`src/rtl/imm_extend_pipe_pkg.sv`:
```
// Shared types and default widths for the registered immediate-extension stage.
package imm_extend_pipe_pkg;

    typedef enum logic [1:0] {
        IMM_DP     = 2'd0,
        IMM_MEM    = 2'd1,
        IMM_BR     = 2'd2,
        IMM_PREFIX = 2'd3
    } imm_src_t;

    typedef enum logic {
        S_NORM   = 1'b0,
        S_PREFIX = 1'b1
    } ext_state_t;

    localparam int DEF_IMM_W    = 19;
    localparam int DEF_OUT_W    = 24;
    localparam int DEF_DP_W     = 7;
    localparam int DEF_MEM_W    = 7;
    localparam int DEF_BR_SHIFT = 0;

endpackage

```
`src/rtl/imm_extend_pipe_if.sv`:
```
// Decode-side input handshake, execute-side output handshake and prefix status.
interface imm_extend_pipe_if #(
    parameter int IMM_W = imm_extend_pipe_pkg::DEF_IMM_W,
    parameter int OUT_W = imm_extend_pipe_pkg::DEF_OUT_W
);
    import imm_extend_pipe_pkg::*;

    logic             flush;
    logic             in_valid;
    logic             in_ready;
    logic [IMM_W-1:0] imm;
    imm_src_t         imm_src;
    logic             out_valid;
    logic             out_ready;
    logic [OUT_W-1:0] out_imm;
    logic             prefix_pending;
    logic             prefix_overrun;

    modport master (
        output flush, in_valid, imm, imm_src, out_ready,
        input  in_ready, out_valid, out_imm, prefix_pending, prefix_overrun
    );

    modport slave (
        input  flush, in_valid, imm, imm_src, out_ready,
        output in_ready, out_valid, out_imm, prefix_pending, prefix_overrun
    );

endinterface

```
`src/rtl/imm_extend_pipe_format.sv`:
```
// Combinational immediate formatter: zero-extended DP/MEM fields with optional
// high-order prefix, sign-extended and shifted branch offsets.
module imm_extend_pipe_format
    import imm_extend_pipe_pkg::*;
#(
    parameter int IMM_W    = DEF_IMM_W,
    parameter int OUT_W    = DEF_OUT_W,
    parameter int DP_W     = DEF_DP_W,
    parameter int MEM_W    = DEF_MEM_W,
    parameter int BR_SHIFT = DEF_BR_SHIFT
) (
    input  logic [IMM_W-1:0] imm,
    input  imm_src_t         imm_src,
    input  logic [IMM_W-1:0] prefix,
    input  logic             pfx_en,
    output logic [OUT_W-1:0] value
);

    logic [OUT_W-1:0] pfx_ext;
    logic [OUT_W-1:0] dp_field;
    logic [OUT_W-1:0] mem_field;
    logic [OUT_W-1:0] br_sext;

    // Shifting the zero-extended prefix up by the field width keeps exactly
    // prefix[OUT_W-W-1:0] and zero-fills when the prefix is narrower.
    always_comb begin
        pfx_ext   = pfx_en ? OUT_W'(prefix) : '0;
        dp_field  = OUT_W'(imm[DP_W-1:0]);
        mem_field = OUT_W'(imm[MEM_W-1:0]);
        br_sext   = OUT_W'($signed(imm));
        value     = '0;
        unique case (imm_src)
            IMM_DP:  value = (pfx_ext << DP_W) | dp_field;
            IMM_MEM: value = (pfx_ext << MEM_W) | mem_field;
            IMM_BR:  value = br_sext << BR_SHIFT;
            default: value = '0;
        endcase
    end

endmodule

```
`src/rtl/imm_extend_pipe.sv`:
```
// Registered immediate-extension stage between decode and execute, with a
// two-instruction PREFIX mechanism for wide DP/MEM constants.
//
//   state    | meaning
//   ---------+-----------------------------------------------
//   S_NORM   | no prefix latched; DP/MEM upper bits are zero
//   S_PREFIX | prefix latched, waiting for its DP/MEM user
module imm_extend_pipe
    import imm_extend_pipe_pkg::*;
#(
    parameter int IMM_W    = DEF_IMM_W,
    parameter int OUT_W    = DEF_OUT_W,
    parameter int DP_W     = DEF_DP_W,
    parameter int MEM_W    = DEF_MEM_W,
    parameter int BR_SHIFT = DEF_BR_SHIFT
) (
    input  logic           clk,
    input  logic           reset,
    imm_extend_pipe_if.slave bus
);

    if (IMM_W < DP_W || IMM_W < MEM_W || OUT_W < IMM_W + BR_SHIFT) begin : g_param_check
        $error("imm_extend_pipe: illegal width parameters");
    end

    ext_state_t       state;
    ext_state_t       state_nxt;
    logic [IMM_W-1:0] prefix_q;
    logic [OUT_W-1:0] fmt_value;
    logic             accept;
    logic             load_out;
    logic             latch_load;
    logic             latch_clear;
    logic             overrun_nxt;
    logic             pfx_en;

    assign bus.in_ready       = !reset && (!bus.out_valid || bus.out_ready);
    assign accept             = bus.in_valid && bus.in_ready;
    assign pfx_en             = (state == S_PREFIX);
    assign bus.prefix_pending = (state == S_PREFIX);

    imm_extend_pipe_format #(
        .IMM_W    (IMM_W),
        .OUT_W    (OUT_W),
        .DP_W     (DP_W),
        .MEM_W    (MEM_W),
        .BR_SHIFT (BR_SHIFT)
    ) u_format (
        .imm     (bus.imm),
        .imm_src (bus.imm_src),
        .prefix  (prefix_q),
        .pfx_en  (pfx_en),
        .value   (fmt_value)
    );

    always_ff @(posedge clk) begin
        if (reset) begin
            state <= S_NORM;
        end else begin
            state <= state_nxt;
        end
    end

    always_comb begin
        state_nxt = state;
        if (bus.flush) begin
            state_nxt = S_NORM;
        end else if (accept) begin
            state_nxt = (bus.imm_src == IMM_PREFIX) ? S_PREFIX : S_NORM;
        end
    end

    // Flush wins over any accept in the same cycle and never reports overrun.
    always_comb begin
        load_out    = 1'b0;
        latch_load  = 1'b0;
        latch_clear = 1'b0;
        overrun_nxt = 1'b0;
        if (bus.flush) begin
            latch_clear = 1'b1;
        end else if (accept) begin
            if (bus.imm_src == IMM_PREFIX) begin
                latch_load  = 1'b1;
                overrun_nxt = (state == S_PREFIX);
            end else begin
                load_out    = 1'b1;
                latch_clear = 1'b1;
                overrun_nxt = (state == S_PREFIX) && (bus.imm_src == IMM_BR);
            end
        end
    end

    always_ff @(posedge clk) begin
        if (reset) begin
            bus.out_valid      <= 1'b0;
            bus.out_imm        <= '0;
            bus.prefix_overrun <= 1'b0;
            prefix_q           <= '0;
        end else begin
            bus.prefix_overrun <= overrun_nxt;

            if (latch_clear) begin
                prefix_q <= '0;
            end else if (latch_load) begin
                prefix_q <= bus.imm;
            end

            if (bus.flush) begin
                bus.out_valid <= 1'b0;
            end else if (load_out) begin
                bus.out_valid <= 1'b1;
                bus.out_imm   <= fmt_value;
            end else if (bus.out_ready) begin
                bus.out_valid <= 1'b0;
            end
        end
    end

endmodule

```
`src/flat_wrapper.sv`:
```
// flat-port wrapper written by rule: the top's interface ports become plain ports
module imm_extend_pipe_flat import imm_extend_pipe_pkg::*;
#(
    parameter int IMM_W    = DEF_IMM_W,
    parameter int OUT_W    = DEF_OUT_W,
    parameter int DP_W     = DEF_DP_W,
    parameter int MEM_W    = DEF_MEM_W,
    parameter int BR_SHIFT = DEF_BR_SHIFT
)
  (clk, reset, bus_flush, bus_in_valid, bus_imm, bus_imm_src, bus_out_ready, bus_in_ready, bus_out_valid, bus_out_imm, bus_prefix_pending, bus_prefix_overrun);
  imm_extend_pipe_if #(.IMM_W(IMM_W), .OUT_W(OUT_W)) bus_i ();
  input  logic clk;
  input  logic reset;
  input wire logic [$bits(bus_i.flush)-1:0] bus_flush;
  input wire logic [$bits(bus_i.in_valid)-1:0] bus_in_valid;
  input wire logic [$bits(bus_i.imm)-1:0] bus_imm;
  input wire logic [$bits(bus_i.imm_src)-1:0] bus_imm_src;
  input wire logic [$bits(bus_i.out_ready)-1:0] bus_out_ready;
  output wire logic [$bits(bus_i.in_ready)-1:0] bus_in_ready;
  output wire logic [$bits(bus_i.out_valid)-1:0] bus_out_valid;
  output wire logic [$bits(bus_i.out_imm)-1:0] bus_out_imm;
  output wire logic [$bits(bus_i.prefix_pending)-1:0] bus_prefix_pending;
  output wire logic [$bits(bus_i.prefix_overrun)-1:0] bus_prefix_overrun;
  assign bus_i.flush = bus_flush;
  assign bus_i.in_valid = bus_in_valid;
  assign bus_i.imm = bus_imm;
  assign bus_i.imm_src = bus_imm_src;
  assign bus_i.out_ready = bus_out_ready;
  assign bus_in_ready = bus_i.in_ready;
  assign bus_out_valid = bus_i.out_valid;
  assign bus_out_imm = bus_i.out_imm;
  assign bus_prefix_pending = bus_i.prefix_pending;
  assign bus_prefix_overrun = bus_i.prefix_overrun;
  imm_extend_pipe #(.IMM_W(IMM_W), .OUT_W(OUT_W), .DP_W(DP_W), .MEM_W(MEM_W), .BR_SHIFT(BR_SHIFT)) u_core (.clk(clk), .reset(reset), .bus(bus_i));
endmodule
```
`config.mk`:
```
export PLATFORM = asap7
export DESIGN_NAME = imm_extend_pipe_flat
export DESIGN_NICKNAME = d
export VERILOG_FILES = /design/src/rtl/imm_extend_pipe_pkg.sv /design/src/rtl/imm_extend_pipe_if.sv /design/src/rtl/imm_extend_pipe_format.sv /design/src/rtl/imm_extend_pipe.sv /design/src/flat_wrapper.sv
export SDC_FILE = /design/constraint.sdc
export NUM_CORES = 1
export LEC_CHECK = 0
export BUFFER_PORTS_ARGS = -buffer_cell BUFx2_ASAP7_75t_R
export CAP_MARGIN = 20
export CORE_ASPECT_RATIO = 0.5
export CORE_MARGIN = 1.2
export CORE_UTILIZATION = 40
export CORNER = BC
export CTS_CLUSTER_DIAMETER = 15
export DETAILED_ROUTE_END_ITERATION = 7
export GPL_ROUTABILITY_DRIVEN = 1
export GPL_TIMING_DRIVEN = 0
export HOLD_SLACK_MARGIN = 8.0
export PLACE_DENSITY = 0.62
export SETUP_SLACK_MARGIN = 10.0
export SYNTH_ARGS = -nofsm -noshare
export SYNTH_HDL_FRONTEND = slang
export SYNTH_SLANG_ARGS = --single-unit
```
`constraint.sdc`:
```
# times in ps, capacitances in fF
create_clock -name clk -period 180 [get_ports clk]
set_clock_uncertainty 5 [all_clocks]
set_input_delay 18 -clock clk [delete_from_list [all_inputs] [get_ports clk]]
set_output_delay 18 -clock clk [all_outputs]
set_load 10 [all_outputs]
```
==> results of run 1 <==
[layer usage]
layer,track usage [%],up-vias,share of wire [%],wire [um]
M4,2.66,46,10,94
M7,0,-,0,0
M2,17.8,1656,42,391
M6,0,0,0,0
M5,1.97,0,3.5,33
M3,13.8,237,45,417
M1,-,1271,-,-
[power by group through the flow]
stage | clock network (mW) | logic (mW) | registers, mW
floorplan | 0 | 0.114 | 0.397
global placement | 0 | 0.151 | 0.398
detailed placement | 0 | 0.152 | 0.398
CTS | 0.225 | 0.171 | 0.383
global route | 0.234 | 0.179 | 0.383
finish | 0.223 | 0.173 | 0.383
[state kept, by name (all words and copies together), names as in the netlist]
| signal | cells |
|---|---|
| u_core.bus.out_imm | 24 |
| u_core.bus.out_valid | 1 |
| u_core.bus.prefix_overrun | 1 |
| u_core.bus.prefix_pending | 1 |
| u_core.prefix_q | 17 |
[logic make-up after synthesis]
family          after synthesis  synth area share, %
compound gates               77                 27.4
buf+inv                      82                 13.2
simple gates                100                 26.6
flops                        44                 32.9
[worst max-delay path by stage]
stage	start	end	slack, ps	cells after the start
6_report	u_core.bus.out_valid$_SDFFE_PP0P_	bus_in_ready	9	4
3_3_place_gp	u_core.bus.out_valid$_SDFFE_PP0P_	bus_in_ready	9	5
3_5_place_dp	u_core.bus.out_valid$_SDFFE_PP0P_	bus_in_ready	8	5
4_1_cts	u_core.bus.out_valid$_SDFFE_PP0P_	bus_in_ready	8	4
5_1_grt	u_core.bus.out_valid$_SDFFE_PP0P_	bus_in_ready	3	4
2_1_floorplan	u_core.bus.prefix_pending$_SDFFE_PP0P_	u_core.bus.prefix_overrun$_SDFF_PP0_	14	4
[cells in the final DEF, fill, tap and decap left out, drive strengths merged, types with 11 or more instances in the layout]
master	count
AND3	35
AND5	18
AO21	17
AO221	17
AO31	11
BUF	127
DFFHQN	44
INV	50
NOR2	27
NOR3	11
OA21	18
[area by class of cell]
cell class              instances  share of cell area, %
repair buffers                 88                   14.0
flip-flops and latches         44                   26.6
clock inverters                 2                  0.363
multi-input cells             177                   43.8
clock buffers                   6                   1.30
inverters                      48                   4.45
well taps                      50                   3.03
plain buffers                  33                   6.44
[worst min-delay path: cells and delay by family]
kind | cells | cell delay [ps]
buffers and inverters | 2 | 23
AO/OA/AOI/OAI | 2 | 30
[timing repair]
action                                 CTS  global route
pin swaps                                1             2
endpoints found under the hold margin   23             0
gates resized for setup                 11             5
hold buffers                            32             0
setup endpoints to repair                2            16
setup buffers                            4             0
==> qor.yml, run 1 <==
outcome: "finished clean"
die_area_sq_um: 154
num_vias: 3210
dpl.cell_count: 405
rsz0062_at_grt: "yes"
synth_top_area_share_pct: 32.9
ant_nets: 0
p_total_mw: 0.778
tritoncts.num_buffers: 5
dp_hpwl_um: 691
post-route-util_pct: 51.4
num-nets-final: 423
wl_um: 937
crit_chain: "OR2x2 > BUFx6f > AND2x4 > BUFx12f"
tns_ps: 0
synthToLayoutAreaGrowth_pct: 23.5
holdPathStages: 4
crit_buf_inv: 2
path_max_fanout: 2
path_class: "reg -> out"
diodes: 0
syn_area_sq_um: 39.0
clock-root-buffer: "BUFx4"
reg2reg_to: "u_core.bus.out_imm[9]$_SDFFE_PP0P_"
crit_required_ps: 157
yosysMostFrequentCell: "INVx1"
synthFlopType: "DFFHQNx1"
grt_max_degree: 19
pwr-share-seq_pct: 49.2
std_cell_rows: 25
r2r_slack_ps: 17
drc_errors: 0
synth_top_cells_by_count: "INVx1 (45), DFFHQNx1 (44), AND3x1 (35), NOR2x1 (27), BUFx2 (19)"
multi_input_area_sq_um: 21.1
ioPinCount: 54
setup_ws_ps: 8.98
p_sw_share_pct: 31.2
layout.cells.non_filler: 448
reg2reg_from: "u_core.bus.prefix_pending$_SDFFE_PP0P_"
clk_path_buf_depth: 2
cp-start-kind: "register"
postPlaceCellArea_sq_um: 44.3
hold_end: "u_core.bus.out_imm[17]$_SDFFE_PP0P_"
crit_family: "flip-flops"
p_clk_share_pct: 28.6
async_reset_ff_share_pct: 0
stdcell_area_sq_um: 48.2
maxCapViolations: 0
yosysWarnings: 1
grt_pass1_vias: 2922
synth_nets: 329
io_buffer_count: 52
overflow: 0
dieWidth_um: 16.4
yosysTopAreaCell: "DFFHQNx1"
clkTransAtPathRegs_ps: 21
drv_slew: 0
max_stage_delay_ps: 40
critPathSlowestCell: "DFFHQNx1"
worst_slew_pin_slew_ps: 45.9
hold_viol_final: 0
max-vdd-ir-drop_mv: 4.31
gp_congestion: 0.583
ys_top_cells_by_area: "DFFHQNx1 (33%), AND3x1 (7.9%), AO31x2 (6.6%), AO221x1 (6.4%), NOR2x1 (6.1%)"
fmax_mhz: 5850
die_y_um: 9.38
synth_cells: 303
layout-drive-gt1-share_pct: 42.0
synth.distinct_cells: 26
slew_headroom_pct: 85.6
coreArea_sq_um: 93.7
reg2regPathDepth: 6
finalSetupViolCount: 0
power.density_nw_per_um2: 16100
post-place-ws_ps: 7.86
hp-start: "bus_imm[17]"
grt_pass1_wl_um: 1450
via_per_inst: 7.17
period_share_pct: 95.0
ys_ff_latch: 44
clkLatencyLatePin_ps: 43
cp-end-kind: "primary output"
cts_tree: "done"
arrival_ps: 148
track_usage_pct: 7.45
start_util_pct: 41.6
drt_iter0_drc: 57
firstDrtPassIters: 4
fin_crit_ps: 171
htreeDepth: 2
combPwrFrac_pct: 22.2
seq_area_frac_synth_pct: 32.9
cts_sinks: 44
hold_class: "in -> reg"
fill_cells: 479
worst_hold_slack_ps: 9.91
avgSynthCellArea_sq_um: 0.129
seqCellArea_sq_um: 12.8
power.switching_mw: 0.242
wl_per_cell_um: 2.09
p_int_mw: 0.536
p_leak_nw: 29.5
Note: power is estimated with default switching activity, not from simulation.
==> inputs of run 2 (changes only) <==
==> constraint.sdc (replaced) <==
# times in ps, capacitances in fF
create_clock -name clk -period 180 [get_ports clk]
set_clock_uncertainty 5 [all_clocks]
set_input_delay 36 -clock clk [delete_from_list [all_inputs] [get_ports clk]]
set_output_delay 36 -clock clk [all_outputs]
set_load 10 [all_outputs]
==> qor.yml, run 2 (synthesis gave the netlist of run 1 again) <==
outcome: "finished, violations left"  # was finished clean
failed_checks: "setup timing"
htreeDepth: 2  # unchanged
via_per_inst: 7.35  # was 7.17
die_y_um: 9.38  # unchanged
finalSetupViolCount: 1  # was 0
grt_pass1_wl_um: 1440  # was 1450 um
post-place-ws_ps: -25.4  # was 7.86 ps
period_share_pct: 104  # was 95.0%
drt_iter0_drc: 86  # was 57
p_total_mw: 0.769  # was 0.778 mW
slew_headroom_pct: 86.2  # was 85.6%
dr_wl_m4_um: 89  # was 94 um
fin_crit_ps: 188  # was 171 ps
reg2reg_from: "u_core.bus.out_valid$_SDFFE_PP0P_"  # was u_core.bus.prefix_pending$_SDFFE_PP0P_
tns_ps: -7.52  # was 0 ps
ant_nets: 0  # unchanged
hold_end: "u_core.bus.prefix_pending$_SDFFE_PP0P_"  # was u_core.bus.out_imm[17]$_SDFFE_PP0P_
fmax_mhz: 5330  # was 5850 MHz
num-nets-final: 400  # was 423
reg2reg_to: "u_core.bus.out_imm[19]$_SDFFE_PP0P_"  # was u_core.bus.out_imm[9]$_SDFFE_PP0P_
dp_hpwl_um: 680  # was 691 um
reg_top3: "u_core.bus.out_imm x24, u_core.prefix_q x17"  # unchanged
wl_per_cell_um: 2.18  # was 2.09 um
setup_ws_ps: -7.52  # was 8.98 ps
hold_class: "in -> reg"  # unchanged
gp_congestion: 0.581  # was 0.583
clkTransAtPathRegs_ps: 19  # was 21 ps
m2_length_um: 385  # was 391 um
track_usage_pct: 7.39  # was 7.45%
hold_viol_final: 0  # unchanged
clkLatencyLatePin_ps: 43  # about the same
std_cell_rows: 25  # unchanged
layout_common_cells: "BUFx2 (71), INVx1 (44), DFFHQNx1 (44)"  # was BUFx2 (99), INVx1 (45), DFFHQNx1 (44)
crit_buf_inv: 2  # unchanged
rsz0062_at_grt: "yes"  # unchanged
clk_path_buf_depth: 2  # unchanged
max_stage_delay_ps: 39  # was 40 ps
cts_sinks: 44  # unchanged
regMostFlops: "u_core.bus.out_imm"  # unchanged
worst_hold_slack_ps: 9.17  # was 9.91 ps
r2r_slack_ps: 15  # was 17 ps
firstDrtPassIters: 4  # unchanged
io_buffer_count: 52  # unchanged
maxCapViolations: 0  # unchanged
largest_register_ffs: 24  # unchanged
p_leak_nw: 29.0  # was 29.5 nW
tritoncts.num_buffers: 5  # unchanged
cp-end-kind: "primary output"  # unchanged
start_util_pct: 41.6  # unchanged
dieWidth_um: 16.4  # unchanged
power.density_nw_per_um2: 16500  # was 16,100 nW/um^2
cts_tree: "done"  # unchanged
crit_chain: "OR2x2 > BUFx6f > AND2x4 > BUFx12f"  # unchanged
grt_pass1_vias: 2876  # was 2,922
num_vias: 3122  # was 3,210
crit_family: "flip-flops"  # unchanged
path_max_fanout: 2  # unchanged
synthToLayoutAreaGrowth_pct: 19.8  # was 23.5%
arrival_ps: 147  # was 148 ps
final_common_cell: "BUFx2"  # unchanged
path_class: "reg -> out"  # unchanged
overflow: 0  # unchanged
layout-drive-gt1-share_pct: 38.7  # was 42.0%
crit_required_ps: 139  # was 157 ps
diodes: 0  # unchanged
layout.cells.non_filler: 425  # was 448
multi_input_area_sq_um: 21.1  # unchanged
wl_m3_um: 415  # was 417 um
drv_slew: 0  # unchanged
seqCellArea_sq_um: 12.8  # unchanged
critPathSlowestCell: "DFFHQNx1"  # unchanged
max-vdd-ir-drop_mv: 4.50  # was 4.31 mV
grt_max_degree: 19  # unchanged
hp-start: "bus_flush"  # was bus_imm[17]
coreArea_sq_um: 93.7  # unchanged
cp-start-kind: "register"  # unchanged
clock-root-buffer: "BUFx4"  # unchanged
ioPinCount: 54  # unchanged
wl_um: 925  # was 937 um
dpl.cell_count: 405  # unchanged
drc_errors: 0  # unchanged
holdPathStages: 3  # was 4
worst_slew_pin_slew_ps: 44.3  # was 45.9 ps
die_area_sq_um: 154  # unchanged
reg2regPathDepth: 5  # was 6
fill_cells: 489  # was 479
==> run 2: cell types whose count changed in the layout (fill, tap and decap cells not counted) <==
cell	previous run	this run
BUFx2	99	71
BUFx3	11	14
BUFx4f	3	4
BUFx6f	8	10
INVx1	45	44
INVx3	1	2
INVx5	1	0
==> run 2: worst max path at each step <==
stage / start / to / slack (ps) / depth (start not counted)
5_1_grt: u_core.bus.out_valid$_SDFFE_PP0P_ / bus_in_ready / -12 / 4
2_1_floorplan: u_core.bus.prefix_pending$_SDFFE_PP0P_ / u_core.bus.prefix_overrun$_SDFF_PP0_ / 14 / 4
3_3_place_gp: reset / bus_in_ready / -24 / 7
6_report: u_core.bus.out_valid$_SDFFE_PP0P_ / bus_in_ready / -8 / 4
3_5_place_dp: reset / bus_in_ready / -25 / 7
4_1_cts: u_core.bus.out_valid$_SDFFE_PP0P_ / bus_in_ready / -8 / 4
==> run 2: cell type report <==
class	count	area share, %
multi-input cells	177	45.2
inverters	48	4.65
flip-flops and latches	44	27.4
well taps	50	3.12
plain buffers	33	6.83
clock inverters	1	0.156
clock buffers	7	1.59
repair buffers	65	11.0
==> run 2: stage by stage <==
stage          utilization (%)  cell area (sq um)
3_5_place_dp              47.3               44.3
3_3_place_gp              47.3               44.3
5_1_grt                   49.9               46.7
2_1_floorplan                -               39.1
6_report                  49.9               46.7
4_1_cts                   49.6               46.5
==> run 2: repair_timing <==
item,in CTS,in global routing
hold buffers,7,0
setup buffers,5,1
pin swaps,1,1
endpoints found under the setup margin,2,14
hold endpoints to repair,7,0
resized for setup,18,6
==> run 2: power breakdown <==
part	internal, mW	switching [mW]	leakage [nW]	total [mW]
Sequential	0.378	0.00524	7.25	0.383
Combinational	0.0633	0.100	21.1	0.163
Clock	0.0965	0.126	0.603	0.222
==> run 2: layer usage <==
metal | GRT usage (%) | vias to the layer above | part of all wire (%)
M2 | 18.2 | 1652 | 42
M6 | 0 | 0 | 0
M3 | 13.2 | 203 | 45
M7 | 0 | - | 0
M4 | 2.43 | 42 | 9.6
M1 | - | 1225 | -
M5 | 2.22 | 0 | 3.8
==> run 2: worst register-to-register path, stage delays in order, from the launching register on <==
cell and delay [ps]:
DFFHQNx1 41, OR2x2 19, BUFx3 14, AND5x2 36, BUFx6f 21, AO221x1 23
==> inputs of run 3 (changes only) <==
Settings changed: CELL_PAD_IN_SITES_DETAIL_PLACEMENT from default to 0, CELL_PAD_IN_SITES_GLOBAL_PLACEMENT from default to 1, PLACE_DENSITY 0.62 to 0.75.
==> qor.yml, run 3 (synthesis gave the netlist of run 1 again) <==
path_class: "reg -> out"  # unchanged
period_share_pct: 106  # was 104%
diodes: 0  # unchanged
crit_required_ps: 139  # about the same
layout.cells.non_filler: 425  # unchanged
power.density_nw_per_um2: 18300  # was 16,500 nW/um^2
reg_top3: "u_core.bus.out_imm x24, u_core.prefix_q x17"  # unchanged
drv_slew: 0  # unchanged
cp-start-kind: "register"  # unchanged
coreArea_sq_um: 93.7  # unchanged
worst_slew_pin_slew_ps: 45.6  # was 44.3 ps
cp-end-kind: "primary output"  # unchanged
maxCapViolations: 0  # unchanged
path_max_fanout: 5  # was 2
regMostFlops: "u_core.bus.out_imm"  # unchanged
ant_nets: 0  # unchanged
die_area_sq_um: 154  # unchanged
finalSetupViolCount: 1  # unchanged
fin_crit_ps: 191  # was 188 ps
p_total_mw: 0.862  # was 0.769 mW
rsz0062_at_grt: "yes"  # unchanged
overflow: 0  # unchanged
clkTransAtPathRegs_ps: 20  # was 19 ps
grt_max_degree: 15  # was 19
wl_um: 929  # was 925 um
slew_headroom_pct: 85.7  # was 86.2%
clock-root-buffer: "BUFx4"  # unchanged
firstDrtPassIters: 4  # unchanged
layout-drive-gt1-share_pct: 38.9  # was 38.7%
tritoncts.num_buffers: 5  # unchanged
start_util_pct: 41.6  # unchanged
dieWidth_um: 16.4  # unchanged
clkLatencyLatePin_ps: 44  # was 43 ps
ioPinCount: 54  # unchanged
gp_congestion: 0.591  # was 0.581
grt_pass1_wl_um: 1440  # about the same
p_leak_nw: 29.2  # was 29.0 nW
via_per_inst: 7.49  # was 7.35
num-nets-final: 400  # unchanged
fmax_mhz: 5250  # was 5330 MHz
std_cell_rows: 25  # unchanged
io_buffer_count: 52  # unchanged
drc_errors: 0  # unchanged
layout_common_cells: "BUFx2 (72), DFFHQNx1 (44), INVx1 (43)"  # was BUFx2 (71), INVx1 (44), DFFHQNx1 (44)
htreeDepth: 2  # unchanged
dpl.cell_count: 405  # unchanged
synthToLayoutAreaGrowth_pct: 20.7  # was 19.8%
arrival_ps: 150  # was 147 ps
grt_pass1_vias: 2867  # was 2,876
failed_checks: "setup timing"  # unchanged
max-vdd-ir-drop_mv: 4.35  # was 4.50 mV
largest_register_ffs: 24  # unchanged
cts_tree: "done"  # unchanged
setup_ws_ps: -10.5  # was -7.52 ps
outcome: "finished, violations left"  # unchanged
r2r_slack_ps: 15  # about the same
drt_iter0_drc: 116  # was 86
die_y_um: 9.38  # unchanged
cts_sinks: 44  # unchanged
clk_path_buf_depth: 2  # unchanged
num_vias: 3182  # was 3,122
dp_hpwl_um: 690  # was 680 um
hold_viol_final: 0  # unchanged
wl_per_cell_um: 2.19  # was 2.18 um
hold_class: "in -> reg"  # unchanged
final_common_cell: "BUFx2"  # unchanged
track_usage_pct: 7.42  # was 7.39%
## run 3: report_power, final
part           leakage [nW]  internal (mW)  total (mW)  switching [mW]
registers              7.25          0.378       0.383         0.00524
clock network          1.11          0.181       0.316           0.135
logic                  20.9         0.0626       0.163           0.100
## run 3: path summary, 6_finish.rpt
check | start | endpoint | cells past startpoint
worst min-delay path | bus_out_ready | u_core.bus.out_valid$_SDFFE_PP0P_ | 3
worst max-delay path | u_core.bus.out_valid$_SDFFE_PP0P_ | bus_in_ready | 4
worst min register to register | u_core.bus.out_imm[1]$_SDFFE_PP0P_ | u_core.bus.out_imm[1]$_SDFFE_PP0P_ | 1
worst max register to register | u_core.bus.out_valid$_SDFFE_PP0P_ | u_core.bus.out_imm[22]$_SDFFE_PP0P_ | 5
## run 3: per-layer routing
metal | up-vias | part of all wire [%] | routed length [um] | global-route usage, %
M1 | 1225 | - | - | -
M2 | 1691 | 44 | 407 | 18.4
M3 | 227 | 44 | 406 | 13.2
M4 | 39 | 8.7 | 81 | 2.27
M5 | 0 | 3.6 | 33 | 2.19
M6 | 0 | 0 | 0 | 0
M7 | - | 0 | 0 | 0
## run 3: final cells by class
| cell class | instances | area [sq um] |
|---|---|---|
| flip-flops and latches | 44 | 12.8 |
| multi-input cells | 177 | 21.1 |
| repair buffers | 66 | 5.23 |
| inverters | 48 | 2.19 |
| clock buffers | 7 | 1.18 |
| fillers | 489 | 46.6 |
| well taps | 50 | 1.46 |
| plain buffers | 32 | 3.02 |
| clock inverters | 1 | 0.0729 |
## run 3: metrics by stage
stage	hold WS [ps]	utilization, %	cell area (sq um)	setup TNS [ps]	worst slack, ps
finish	11.3	50.3	47.1	-10.5	-10.5
global route	10.3	50.3	47.1	-15.1	-15.1
CTS	8.75	50.1	47.0	-11.8	-11.8
detailed placement	37.0	47.3	44.3	-25.1	-25.1
global placement	37.7	47.3	44.3	-24.1	-24.1
floorplan	35.7	-	39.1	0	13.9
## run 3: worst max-delay path: stages (launching register included)
cell	delay, ps
DFFHQNx1	40
OR2x2	21
BUFx6f	14
AND2x4	15
BUFx12f	14
## run 3: repair_timing
| action | CTS | global route |
|---|---|---|
| hold endpoints to repair | 8 | 0 |
| setup buffers | 5 | 1 |
| pin swaps | 1 | 1 |
| endpoints found under the setup margin | 2 | 16 |
| gates resized for setup | 16 | 8 |
| hold buffers | 8 | 0 |
